### src/rtl/adc_seq_pkg.sv
// Shared definitions for the ADC conversion sequencer: FSM encoding,
// default widths and a saturating-increment helper.
package adc_seq_pkg;

    typedef enum logic [2:0] {
        IDLE,
        FILL,
        RUN,
        DRAIN,
        DONE
    } state_t;

    localparam int CODE_W_DEFAULT = 13;
    localparam int OVF_W          = 8;

    function automatic logic [OVF_W-1:0] sat_inc(input logic [OVF_W-1:0] value);
        return (&value) ? value : value + OVF_W'(1);
    endfunction

endpackage

### src/rtl/sync_fifo.sv
// Small synchronous FIFO with show-ahead read port, synchronous reset and flush.
// A push into a full FIFO is accepted only when a pop happens in the same cycle.
module sync_fifo #(
    parameter int WIDTH = 14,
    parameter int DEPTH = 4
) (
    input  logic                     clk_p1_delay,
    input  logic                     rst,
    input  logic                     flush,
    input  logic                     push,
    input  logic                     pop,
    input  logic [WIDTH-1:0]         wr_data,
    output logic [WIDTH-1:0]         rd_data,
    output logic                     full,
    output logic                     empty,
    output logic [$clog2(DEPTH):0]   count
);

    localparam int AW = $clog2(DEPTH);
    localparam int CW = AW + 1;

    logic [WIDTH-1:0] mem [DEPTH];
    logic [AW-1:0]    wr_ptr;
    logic [AW-1:0]    rd_ptr;
    logic             do_push;
    logic             do_pop;

    assign full    = (count == CW'(DEPTH));
    assign empty   = (count == '0);
    assign do_pop  = pop & ~empty;
    assign do_push = push & (~full | do_pop);

    // Zero while empty so the data bus is defined straight out of reset.
    assign rd_data = empty ? '0 : mem[rd_ptr];

    always_ff @(posedge clk_p1_delay) begin
        if (rst || flush) begin
            wr_ptr <= '0;
            rd_ptr <= '0;
            count  <= '0;
        end else begin
            if (do_push) wr_ptr <= wr_ptr + AW'(1);
            if (do_pop)  rd_ptr <= rd_ptr + AW'(1);
            case ({do_push, do_pop})
                2'b10:   count <= count + CW'(1);
                2'b01:   count <= count - CW'(1);
                default: count <= count;
            endcase
        end
    end

    // NOTE: storage is deliberately not reset; pointers and count define validity.
    always_ff @(posedge clk_p1_delay) begin
        if (do_push) mem[wr_ptr] <= wr_data;
    end

endmodule

### src/rtl/adc_conv_seq.sv
// Capture sequencer for the thermometer-to-binary pipeline: enables the pipe,
// waits out its fill latency, then streams n_samples codes through a FIFO.
module adc_conv_seq
    import adc_seq_pkg::*;
#(
    parameter int CODE_W     = CODE_W_DEFAULT,
    parameter int PIPE_LAT   = 6,
    parameter int FIFO_DEPTH = 4,
    parameter int CNT_W      = 16
) (
    input  logic              clk_p1_delay,
    input  logic              rst,
    input  logic              start,
    input  logic              abort,
    input  logic [CNT_W-1:0]  n_samples,
    input  logic [CODE_W-1:0] code_in,
    output logic              pipe_en,
    output logic              out_valid,
    input  logic              out_ready,
    output logic [CODE_W-1:0] out_data,
    output logic              out_last,
    output logic              busy,
    output logic              done,
    output logic [OVF_W-1:0]  ovf_cnt
);

    localparam int FILL_W = $clog2(PIPE_LAT) + 1;
    localparam int FCNT_W = $clog2(FIFO_DEPTH) + 1;

    state_t            state;
    state_t            state_next;
    logic [CNT_W-1:0]  cnt;
    logic [FILL_W-1:0] fill_cnt;

    logic              push;
    logic              pop;
    logic              drop;
    logic              flush;
    logic              fifo_full;
    logic              fifo_empty;
    logic [FCNT_W-1:0] fifo_count;
    logic [CODE_W:0]   fifo_rd;
    logic              push_last;

    assign pop       = out_valid & out_ready;
    assign push_last = (cnt == CNT_W'(1));

    always_comb begin
        // NOTE: every combinational output gets a default first, so no path infers a latch.
        state_next = state;
        push       = 1'b0;
        drop       = 1'b0;
        flush      = 1'b0;
        case (state)
            IDLE: begin
                if (start) state_next = (n_samples == '0) ? DONE : FILL;
            end
            FILL: begin
                // fill_cnt reaches zero on the same edge the FSM enters RUN (PIPE_LAT >= 2).
                if (abort) begin
                    flush      = 1'b1;
                    state_next = DONE;
                end else if (fill_cnt == FILL_W'(1)) begin
                    state_next = RUN;
                end
            end
            RUN: begin
                if (abort) begin
                    flush      = 1'b1;
                    state_next = DONE;
                end else begin
                    if (!fifo_full || pop) push = 1'b1;
                    else                   drop = 1'b1;
                    if (cnt == CNT_W'(1)) state_next = DRAIN;
                end
            end
            DRAIN: begin
                if (abort) begin
                    flush      = 1'b1;
                    state_next = DONE;
                end else if (fifo_count == '0) begin
                    state_next = DONE;
                end
            end
            DONE:    state_next = IDLE;
            default: state_next = IDLE;
        endcase
    end

    always_ff @(posedge clk_p1_delay) begin
        // NOTE: sequential state uses non-blocking assignment so all flops see pre-edge values.
        if (rst) begin
            state    <= IDLE;
            cnt      <= '0;
            fill_cnt <= '0;
            ovf_cnt  <= '0;
        end else begin
            state <= state_next;
            if (state == IDLE && start) begin
                cnt      <= n_samples;
                fill_cnt <= FILL_W'(PIPE_LAT - 1);
                ovf_cnt  <= '0;
            end
            if (state == FILL && fill_cnt != '0) fill_cnt <= fill_cnt - FILL_W'(1);
            if (state == RUN && cnt != '0)       cnt      <= cnt - CNT_W'(1);
            if (drop)                            ovf_cnt  <= sat_inc(ovf_cnt);
        end
    end

    sync_fifo #(
        .WIDTH (CODE_W + 1),
        .DEPTH (FIFO_DEPTH)
    ) u_fifo (
        .clk_p1_delay (clk_p1_delay),
        .rst          (rst),
        .flush        (flush),
        .push         (push),
        .pop          (pop),
        .wr_data      ({push_last, code_in}),
        .rd_data      (fifo_rd),
        .full         (fifo_full),
        .empty        (fifo_empty),
        .count        (fifo_count)
    );

    assign out_valid = ~fifo_empty;
    assign out_data  = fifo_rd[CODE_W-1:0];
    assign out_last  = fifo_rd[CODE_W];
    assign pipe_en   = (state == FILL) || (state == RUN);
    assign busy      = (state != IDLE);
    assign done      = (state == DONE);

endmodule

### config.mk
export PLATFORM = asap7
export DESIGN_NAME = adc_conv_seq
export DESIGN_NICKNAME = d
export VERILOG_FILES = /design/src/rtl/adc_seq_pkg.sv /design/src/rtl/sync_fifo.sv /design/src/rtl/adc_conv_seq.sv
export SDC_FILE = /design/constraint.sdc
export NUM_CORES = 1
export LEC_CHECK = 0
export BUFFER_PORTS_ARGS = -buffer_cell BUFx4_ASAP7_75t_R
export CORE_UTILIZATION = 25
export CORNER = TC
export DETAILED_ROUTE_END_ITERATION = 7
export GPL_ROUTABILITY_DRIVEN = 0
export SLEW_MARGIN = 10
export SYNTH_ARGS = -nofsm -noshare
export SYNTH_HDL_FRONTEND = slang
export SYNTH_SLANG_ARGS = --single-unit
### constraint.sdc
# times in ps, capacitances in fF
create_clock -name clk_p1_delay -period 540 [get_ports clk_p1_delay]
set_input_delay 81 -clock clk_p1_delay [delete_from_list [all_inputs] [get_ports clk_p1_delay]]
set_output_delay 81 -clock clk_p1_delay [all_outputs]
set_load 2 [all_outputs]
# Word level (Yosys, flattened, before mapping)
# Memories as Yosys holds them, arrays and structs flattened. A register that Yosys moved wholly into a read port is not among the register bits.
# Cells that the tools add are included.
op_classes:
  add_sub_neg: 7
  multipliers: 0
  n_div: 0
  order_cmp: 0
  eq_ne: 14
  shifts: 0
  muxes: 30
  n_bitwise: 6
  n_reduce_logical: 21
op_table:
  columns: ["cell", "n"]
  rows:
  - ["$mux 16", 2]
  - ["$mux 3", 8]
  - ["$mux 8", 3]
  - ["$eq 16x1->1 const B", 1]
  - ["$logic_not 16->1", 1]
  - ["$reduce_bool 16->1", 1]
  - ["$sub 16x1->16 const B", 1]
  - ["$mux 14", 1]
  - ["$pmux 3 s4", 1]
  - ["$mux 1", 10]
  - ["$add 8x1->8 const B", 1]
  - ["$mux 4", 2]
  - ["$reduce_and 8->1", 1]
  - ["$reduce_bool 2->1", 4]
  - ["$eq 3x2->1 const B", 2]
  - ["$eq 3x3->1 const B", 2]
  - ["$logic_not 3->1", 2]
  - ["$ne 3x3->1 const B", 2]
  - ["$pmux 3 s2", 1]
  - ["$add 2x1->2 const B", 2]
  - ["$eq 4x1->1 const B", 1]
  - ["$mux 2", 2]
  - ["$ne 2x2->1 const B", 2]
  - ["$reduce_and 4->1", 1]
  - ["other kinds (17)", 24]
totals:
  register_bits: 38
  latch_bits: 0
  mem_bits_rw: 56
  mem_bits_ro: 0
  in_bits: 34
  output_inout_bits: 26
  elab_cells: 86
  mem_count: 1
memory_table:
  columns: ["name", "depth", "word_bits", "rd", "rd_clocked_by_memory_dff", "write_ports", "line", "text"]
  rows:
  - ["u_fifo.mem", 4, 14, 1, 1, 1, "sync_fifo.sv:22", "logic [WIDTH-1:0] mem [DEPTH];"]

# Logic depth before layout (Yosys ltp)
# Gate-level depths: netlist of the first run.
logic_depth:
  word_depth: 10
  ltp_mapped: 8
  ltp_nobuf: 6

# By module
# Synthesis of the first run repeated with hierarchy kept, for this count alone.
unflattened:
  hier_cells: 611
  hier_area_um2: 76.108
modules_own_cells:
  columns: ["module", "instances", "cells_per_inst", "area_each_um2", "seq_area_each_um2"]
  rows:
  - ["sync_fifo", 1, 363, 45.665, 18.954]
  - ["adc_conv_seq", 1, 248, 30.443, 9.040]

# Least setup slack after synthesis of the first run
# Ideal clock, no wire load.
synth_path:
  path_type: "input port to flip-flop"
  from: "input port abort"
  to: "memory u_fifo.mem[1][13]"
  setup_ps: 18.3
  t_arrival_ps: 284.4
  required_time_ps: 521.7
  path_slack_ps: 237.4
  cell_stages: 7
  path_buffers: 2
  cell_sequence: "OR2x4 > OR2x2 > OR4x1 > BUFx3 > BUFx3 > NAND2x1 > OA21x2"
synth_via:
  elab_chain_cells: 5
synth_rtl:
  columns: ["item", "line", "text"]
  rows:
  - ["from (decl)", "adc_conv_seq.sv:14", "input logic abort,"]
  - ["$mux 1", "adc_conv_seq.sv:68", "if (abort) begin"]
  - ["$mux 1", "adc_conv_seq.sv:54", "case (state)"]
  - ["$and 1x1->1", "sync_fifo.sv:31", "assign do_push = push & (~full | do_pop);"]
  - ["$mux 1", "sync_fifo.sv:54", "if (do_push) mem[wr_ptr] <= wr_data;"]
  - ["$mux 1 (not written as such)", "sync_fifo.sv:54", null]
  - ["to (decl)", "sync_fifo.sv:22", null]
# No other way between the ends.

==> results of run 1 <==
[cell type report]
class                   count  area (um^2)  area share [%]
clock buffers              12         2.00            2.41
multi-input cells         391         39.9            48.1
inverters                  56         2.46            2.97
repair buffers             63         6.37            7.68
well taps                 126         3.67            4.43
flip-flops and latches     96         28.0            33.8
clock inverters             3        0.510           0.615
[report_power, final]
group | switching [mW] | internal [mW]
clock network | 0.0753 | 0.0781
logic | 0.117 | 0.139
registers | 0.0358 | 0.265
total | 0.228 | 0.482
[sequential cells by signal, indices dropped and copies added, names as in the netlist, named ones only]
| signal | count |
|---|---|
| cnt | 16 |
| u_fifo.wr_ptr | 2 |
| u_fifo.mem | 56 |
| ovf_cnt | 8 |
| u_fifo.rd_ptr | 2 |
| state | 3 |
| u_fifo.count | 3 |
| fill_cnt | 4 |
[worst paths after layout]
kind / to / depth (start not counted) / slack [ps]
max: out_data[6] / 3 / 93
max reg2reg: u_fifo.mem[1][8]$_DFFE_PP_ / 6 / 169
min: cnt[14]$_SDFFE_PP0P_ / 3 / 40
min reg2reg: cnt[15]$_SDFFE_PP0P_ / 1 / 61
[placed cells by master, fill, tap and decap left out, types with 2 or more instances in the layout]
cell,n
OR5x1,3
AND5x1,4
OR3x1,13
AND2x2,17
AND4x2,3
BUFx24,2
OR4x1,11
DFFHQNx1,95
NAND3x1,4
BUFx3,4
AO21x1,25
INVx1,55
AND4x1,9
NAND2x1,86
AOI21x1,4
OAI22x1,5
AO22x1,6
XOR2x2,2
OR2x2,6
NOR2x1,29
XNOR2x2,6
OA211x2,41
AOI211x1,5
AND3x1,20
OAI21x1,6
OA21x2,72
BUFx4,68
AO32x1,7
[through the flow]
stage / util (%) / area [um^2] / power (mW) / worst slack (ps) / cells
after floorplan: - / 73.6 / 0.532 / 237 / 580
after global placement: 27.6 / 80.5 / 0.565 / 158 / 732
after detailed placement: 27.6 / 80.5 / 0.565 / 155 / 732
after CTS: 28.5 / 83.0 / 0.713 / 98.0 / 747
after global routing: 28.5 / 83.0 / 0.735 / 74.4 / 747
final: 28.5 / 83.0 / 0.710 / 93.5 / 747
[kinds of logic after synthesis]
logic type / Yosys count / share of synthesized area, %
AO/OA/AOI/OAI: 175 / 26.4
XOR/XNOR: 8 / 1.74
buffers and inverters: 93 / 7.76
flip-flops: 96 / 38.0
AND/OR/NAND/NOR: 208 / 26.1
[synth_stat cells, drive strengths merged (4+ instances only)]
library cell,n,area [um^2]
OR2,7,0.642
OA211,41,4.78
AOI21,4,0.467
DFFHQN,96,28.0
AND3,20,1.75
AO32,7,0.816
OA21,72,7.35
AND5,4,0.467
AO22,6,0.787
AND2,17,1.49
OAI22,5,0.729
BUF,37,3.25
AO21,25,2.19
NOR2,30,2.68
AND4,12,1.27
NAND3,4,0.642
AOI211,5,0.875
XNOR2,6,0.962
NAND2,86,7.52
INV,56,2.46
OR3,13,1.14
OAI21,6,0.700
OR4,11,1.12
[layer usage]
layer,GRT usage (%),part of all wire (%)
M2,12.0,46
M3,8.61,44
M4,1.75,7.8
M5,1.21,2.2
M6,0,0
M7,0,0
[worst max-delay path: stages (launching register included)]
cell      delay [ps]
DFFHQNx2         151
OA211x2           73
OA21x2            27
BUFx4             27
==> results.ini, run 1 <==
[final_layout]
nets = 651
drive_gt1_share_pct = 37.0
syn_to_final_growth_pct = 12.7
fill_cells = 1313
diodes = 0

[global_route]
grt_usage_pct = 4.81
grt_pass1_vias = 4576
grt_pass1_wl_um = 2260
grt_max_degree = 57
grt.overflow.total = 0

[detailed_routing]
firstDrtPassIters = 4
route.m4.wl_um = 112
via_count = 5091
drc = 0
drtAntennaViolNets = 0
wl_m3_um = 636
via_per_inst = 6.82
wl_per_cell_um = 1.92
drtIter0Drc = 107
wl_um = 1430
m2Wirelength_um = 653

[sta]
tightest_slew_ps = 252
clock.fmax_mhz = 2240
hold_violations = 0
rsz0062_at_grt = no
slew_headroom_pct = 21.4
finalCriticalPeriod_ps = 447
post-route-period-util_pct = 82.7
report.final.setup_viol = 0
fin_worst_skew_ps = 4.36
holdWs_ps = 39.9
slew_viol_final = 0
setup_tns_ps = 0

[worst_setup_path]
start_kind = flip-flop
path_max_fanout = 56
arrival_ps = 366
timing.rr.start = state[1]$_SDFFE_PP0P_
endpoint_kind = primary output
path_class = flip-flop to primary output
worst_ep_required_time_ps = 459

[logic_synthesis]
synth_fp_nets = 614
synthArstFlopShare_pct = 0
netlist_instances = 580
syn_avg_cell_area_um2 = 0.127
synth_cell_type_count = 37
ys_seq_elements = 96
yosys_warnings = 1
ys.flop_type = DFFHQNx1
ys_seq_area_share_pct = 38.0
syn_area_um2 = 73.6

[placement]
place_hpwl_um = 994
io_buffers = 59

[cts]
cts_made_buffers = 9
clockBufferDepth = 2
path_clk_slew_ps = 29
cts.sinks = 96
post_cts_resized = 0
clock-root-buffer = BUFx4
clk_latency_ps = 67
cts_hold_buffers = 0
cts_tree = built
post-cts-setup-buffers = 0
htree_levels = 3

[die]
die_h_um = 19.2
rows = 63
die_x_um = 19.2
dieArea_um2 = 367
io_pins = 60
core-area_um2 = 291
initial_utilization_pct = 25.3

[min_path]
worst_hold_startpoint = n_samples[14]
min_path_type = input port to flip-flop

[run]
cap_violations = 0

[pwr]
leakage_nw = 73.4
peakVddDrop_uv = 1980
p_per_area_mw_per_mm2 = 8560

[status]
status = complete, no violations

(Power assumes the default switching activity.)
==> run 2: changes to the inputs <==
==> constraint.sdc (replaced) <==
# times in ps, capacitances in fF
create_clock -name clk_p1_delay -period 430 [get_ports clk_p1_delay]
set_input_delay 64.5 -clock clk_p1_delay [delete_from_list [all_inputs] [get_ports clk_p1_delay]]
set_output_delay 64.5 -clock clk_p1_delay [all_outputs]
set_load 2 [all_outputs]
==> run 2 against run 1 <==
Count of clock-buffer cells in the layout grew 1. Die area is the same. Sequential share of layout area up 0.083 points. Combinational power increased by 26%. Hold slack got worse by 16 ps. Worst setup slack lost 62 ps. Non-clock buffer count grew 2. Final cell count up 0.40%. Largest power group unchanged. Largest cell class unchanged. Clock power grew 18%. First-iteration DRC count shrank 9.3%. Via count is 1.8% higher.
==> results.ini, run 2 (synthesized netlist as in run 1, its figures left out) <==
[sta]
post-route-period-util_pct = 92.7
slew_viol_final = 0
fin_worst_skew_ps = 4.75
rsz0062_at_grt = no
hold_violations = 0
finalCriticalPeriod_ps = 399
slew_headroom_pct = 43.3
tightest_slew_ps = 181
report.final.setup_viol = 0
setup_tns_ps = 0
clock.fmax_mhz = 2510

[worst_setup_path]
worst_ep_required_time_ps = 366
slowest_delay_ps = 68
path_max_fanout = 56
crit_family = buffers and inverters
critPathBufInv = 2
start_kind = flip-flop
cp_cell_sequence = BUFx3 > NAND2x1 > OA211x2 > OA21x2 > BUFx4
path_class = flip-flop to primary output
arrival_ps = 334
crit_slowest_cell = BUFx3
endpoint_kind = primary output

[final_layout]
mostFrequentLayoutCells = DFFHQNx1 (95), NAND2x1 (86), OA21x2 (72)
reg_top3 = u_fifo.mem: 56 flops, cnt: 16 flops, ovf_cnt: 8 flops
fill_cells = 1308
diodes = 0
largest-register = u_fifo.mem
fin_util_pct = 28.4
largest_reg_flops = 56
drive_gt1_share_pct = 37.3
nets = 653
final_common_cell = DFFHQNx1
syn_to_final_growth_pct = 12.4

[pwr]
p_per_area_mw_per_mm2 = 10600
peakVddDrop_uv = 2150
switchingPower_mw = 0.288
power.share.switching_pct = 32.8
clock_power_share_pct = 20.4
leakage_nw = 73.4
internal_power_mw = 0.591
combPwrFrac_pct = 36.7
p_seq_share_pct = 42.8

[min_path]
min_path_type = input port to flip-flop

[global_route]
grt.overflow.total = 0
grt_max_degree = 57
grt_usage_pct = 4.83
grt_pass1_wl_um = 2280
grt_pass1_vias = 4512

[status]
status = complete, no violations

[cts]
clk_latency_ps = 67
cts.sinks = 96
htree_levels = 3
cts_made_buffers = 9
clock-root-buffer = BUFx4
cts_tree = built
clockBufferDepth = 2
cts_hold_buffers = 0
post-cts-setup-buffers = 0
post_cts_resized = 0
path_clk_slew_ps = 30

[detailed_routing]
wl_per_cell_um = 1.94
wl_um = 1460
via_per_inst = 6.91
firstDrtPassIters = 4
wl_m3_um = 636
drc = 0
via_count = 5182
drtAntennaViolNets = 0
drtIter0Drc = 97
m2Wirelength_um = 665
route.m4.wl_um = 123

[die]
die_x_um = 19.2
io_pins = 60
initial_utilization_pct = 25.3
core-area_um2 = 291
die_h_um = 19.2
rows = 63
dieArea_um2 = 367

[placement]
place_hpwl_um = 979
io_buffers = 59

[run]
cap_violations = 0

## run 2: layout make-up
cell class / instances / area, um^2 / share of cell area, %
multi-input combinational: 391 / 39.9 / 48.3
sequential: 96 / 28.0 / 33.8
clock inverter: 3 / 0.335 / 0.405
timing repair buffer: 65 / 6.55 / 7.91
inverter: 56 / 2.46 / 2.98
tap: 126 / 3.67 / 4.44
clock buffer: 13 / 1.79 / 2.17
## run 2: final timing paths
| kind | cells after the start | start | endpoint | slack [ps] |
|---|---|---|---|---|
| max | 5 | flip-flop | out_data[6] | 31 |
| min | 3 | n_samples[14] | cnt[14]$_SDFFE_PP0P_ | 24 |
| max reg2reg | 6 | state[0]$_SDFFE_PP0P_ | u_fifo.mem[3][0]$_DFFE_PP_ | 99 |
| min reg2reg | 1 | ovf_cnt[6]$_SDFFE_PP0P_ | ovf_cnt[6]$_SDFFE_PP0P_ | 61 |
## run 2: power groups by stage
stage                     logic (mW)  registers, mW  clock network, mW
after floorplan                0.290          0.378                  0
after global placement         0.321          0.389                  0
after detailed placement       0.322          0.388                  0
after CTS                      0.323          0.377              0.182
after global routing           0.339          0.380              0.190
final                          0.323          0.377              0.180
## run 2: layer usage
| layer | part of all wire [%] | vias to the layer above | global-route usage [%] |
|---|---|---|---|
| M4 | 8.5 | 25 | 1.65 |
| M1 | - | 2085 | - |
| M6 | 0 | 0 | 0 |
| M2 | 46 | 2835 | 12.3 |
| M3 | 44 | 237 | 8.57 |
| M5 | 2.0 | 0 | 1.21 |
| M7 | 0 | - | 0 |
## run 2: through the flow
step / hold slack, ps / power (mW) / instance area [um^2] / std cells / setup slack [ps]
3_3_place_gp: 61.8 / 0.710 / 80.6 / 734 / 105
3_5_place_dp: 62.5 / 0.710 / 80.6 / 734 / 104
6_report: 24.3 / 0.880 / 82.8 / 750 / 31.3
5_1_grt: 19.2 / 0.909 / 82.8 / 750 / 16.6
4_1_cts: 21.8 / 0.882 / 82.8 / 750 / 37.4
2_1_floorplan: 57.8 / 0.668 / 73.6 / 580 / 135
## run 2: worst reg2reg max path, stage by stage (launching register included)
cell and delay, ps:
DFFHQNx1 87, NAND2x1 44, OR2x2 44, OR4x1 41, BUFx3 43, NAND2x1 36
OA21x2 25
==> run 3: changes to the inputs <==
--- a/config.mk
+++ b/config.mk
@@ -10,6 +10,7 @@
 export CORNER = TC
 export DETAILED_ROUTE_END_ITERATION = 7
 export GPL_ROUTABILITY_DRIVEN = 0
+export REMOVE_ABC_BUFFERS = 1
 export SLEW_MARGIN = 10
 export SYNTH_ARGS = -nofsm -noshare
 export SYNTH_HDL_FRONTEND = slang
==> run 3 against run 2 <==
Fmax is 1.5% lower. Critical endpoint is now out_data[12]. First-iteration DRC count is 1.0% higher. Largest power group unchanged. Sequential power hardly changed. Clock power is 3% higher. Wire length is 2.1% lower. Combinational power hardly changed.
==> results.ini, run 3 (synthesized netlist as in run 1, its figures left out) <==
[min_path]
worst_hold_startpoint = code_in[7]
min_path_type = input port to flip-flop
hold_depth = 2

[sta]
finalCriticalPeriod_ps = 405
setup_tns_ps = 0
tightest_slew_ps = 151
slew_headroom_pct = 52.7
slew_viol_final = 0
post-route-period-util_pct = 94.2
rsz0062_at_grt = no
holdWs_ps = 22.7
report.final.setup_viol = 0
hold_violations = 0
clock.fmax_mhz = 2470
fin_worst_skew_ps = 5.44

[detailed_routing]
wl_um = 1420
drc = 0
firstDrtPassIters = 4
wl_per_cell_um = 1.89
via_per_inst = 6.78
via_count = 5097
drtIter0Drc = 98
drtAntennaViolNets = 0

[placement]
io_buffers = 59
place_inst = 736
place_hpwl_um = 994

[die]
io_pins = 60
rows = 63
core-area_um2 = 291
die_x_um = 19.2
die_h_um = 19.2
dieArea_um2 = 367
initial_utilization_pct = 25.3

[final_layout]
nets = 655
reg_top3 = u_fifo.mem: 56 flops, cnt: 16 flops, ovf_cnt: 8 flops
final_common_cell = DFFHQNx1
fin_cells = 752
syn_to_final_growth_pct = 13.4
diodes = 0
largest_reg_flops = 56
mostFrequentLayoutCells = DFFHQNx1 (95), NAND2x1 (86), OA21x2 (72)
drive_gt1_share_pct = 37.5
largest-register = u_fifo.mem

[cts]
clock-root-buffer = BUFx4
post_cts_resized = 0
cts_made_buffers = 9
htree_levels = 3
post-cts-setup-buffers = 0
path_clk_slew_ps = 33
cts_tree = built
clk_latency_ps = 69
cts.sinks = 96
cts_hold_buffers = 0
clockBufferDepth = 2

[worst_setup_path]
reg2reg_to = u_fifo.mem[3][13]$_DFFE_PP_
arrival_ps = 340
path_max_fanout = 34
cp_cell_sequence = BUFx6f > NAND2x1 > OA211x2 > OA21x2 > BUFx4
crit_slowest_cell = DFFHQNx2
cp-endpoint = out_data[12]
rr_worst_depth = 6
start_kind = flip-flop
slowest_delay_ps = 107
ff2ff_setup_slack_ps = 88
worst_ep_required_time_ps = 366
timing.rr.start = state[0]$_SDFFE_PP0P_
path_class = flip-flop to primary output
endpoint_kind = primary output

[pwr]
leakage_nw = 74.2
peakVddDrop_uv = 2170
p_per_area_mw_per_mm2 = 10600

[global_route]
grt_max_degree = 35
grt_usage_pct = 4.74
grt_pass1_vias = 4617
grt_pass1_wl_um = 2260
grt.overflow.total = 0

[status]
status = complete, no violations

[run]
cap_violations = 0

## run 3: critical path, delay by kind of cell, from the launching register on
| family | cells | cell delay [ps] |
|---|---|---|
| AND/OR/NAND/NOR | 1 | 14 |
| flip-flops | 1 | 107 |
| buffers and inverters | 2 | 76 |
| AO/OA/AOI/OAI | 2 | 62 |
## run 3: routing by layer
metal / GRT usage, % / part of all wire [%] / vias up / wire, um
M1: - / - / 2089 / -
M2: 11.8 / 46 / 2779 / 657
M3: 8.26 / 42 / 200 / 603
M4: 1.99 / 8.6 / 25 / 122
M5: 1.31 / 2.8 / 4 / 40
M6: 0 / 0 / 0 / 0
M7: 0 / 0 / - / 0
## run 3: through the flow
| stage | power (mW) | util [%] | cell area, um^2 | setup slack, ps |
|---|---|---|---|---|
| finish | 0.887 | 28.7 | 83.5 | 25.0 |
| global placement | 0.712 | 27.8 | 80.9 | 90.8 |
| CTS | 0.891 | 28.7 | 83.5 | 27.0 |
| detailed placement | 0.712 | 27.8 | 80.9 | 85.9 |
| floorplan | 0.653 | - | 70.4 | 55.1 |
| global route | 0.918 | 28.7 | 83.5 | 13.2 |
## run 3: area by class of cell
cell class	instances	area, um^2
clock inverter	5	1.05
sequential	96	28.0
multi-input combinational	391	39.9
inverter	56	2.46
clock buffer	11	1.56
tap	126	3.67
fill	1301	208
timing repair buffer	67	6.84
## run 3: how the worst min path moves through the flow
stage,slack [ps],endpoint
5_1_grt,18,u_fifo.mem[0][5]$_DFFE_PP_
4_1_cts,20,u_fifo.mem[0][5]$_DFFE_PP_
6_report,23,u_fifo.mem[0][7]$_DFFE_PP_
3_3_place_gp,62,ovf_cnt[6]$_SDFFE_PP0P_
3_5_place_dp,61,cnt[15]$_SDFFE_PP0P_
2_1_floorplan,57,cnt[15]$_SDFFE_PP0P_
## run 3: power by group
group	switching [mW]	leakage (nW)	total, mW	internal (mW)
Clock	0.105	2.91	0.185	0.0803
Combinational	0.149	49.8	0.326	0.177
Sequential	0.0436	21.6	0.376	0.332
Total	0.298	74.2	0.887	0.589
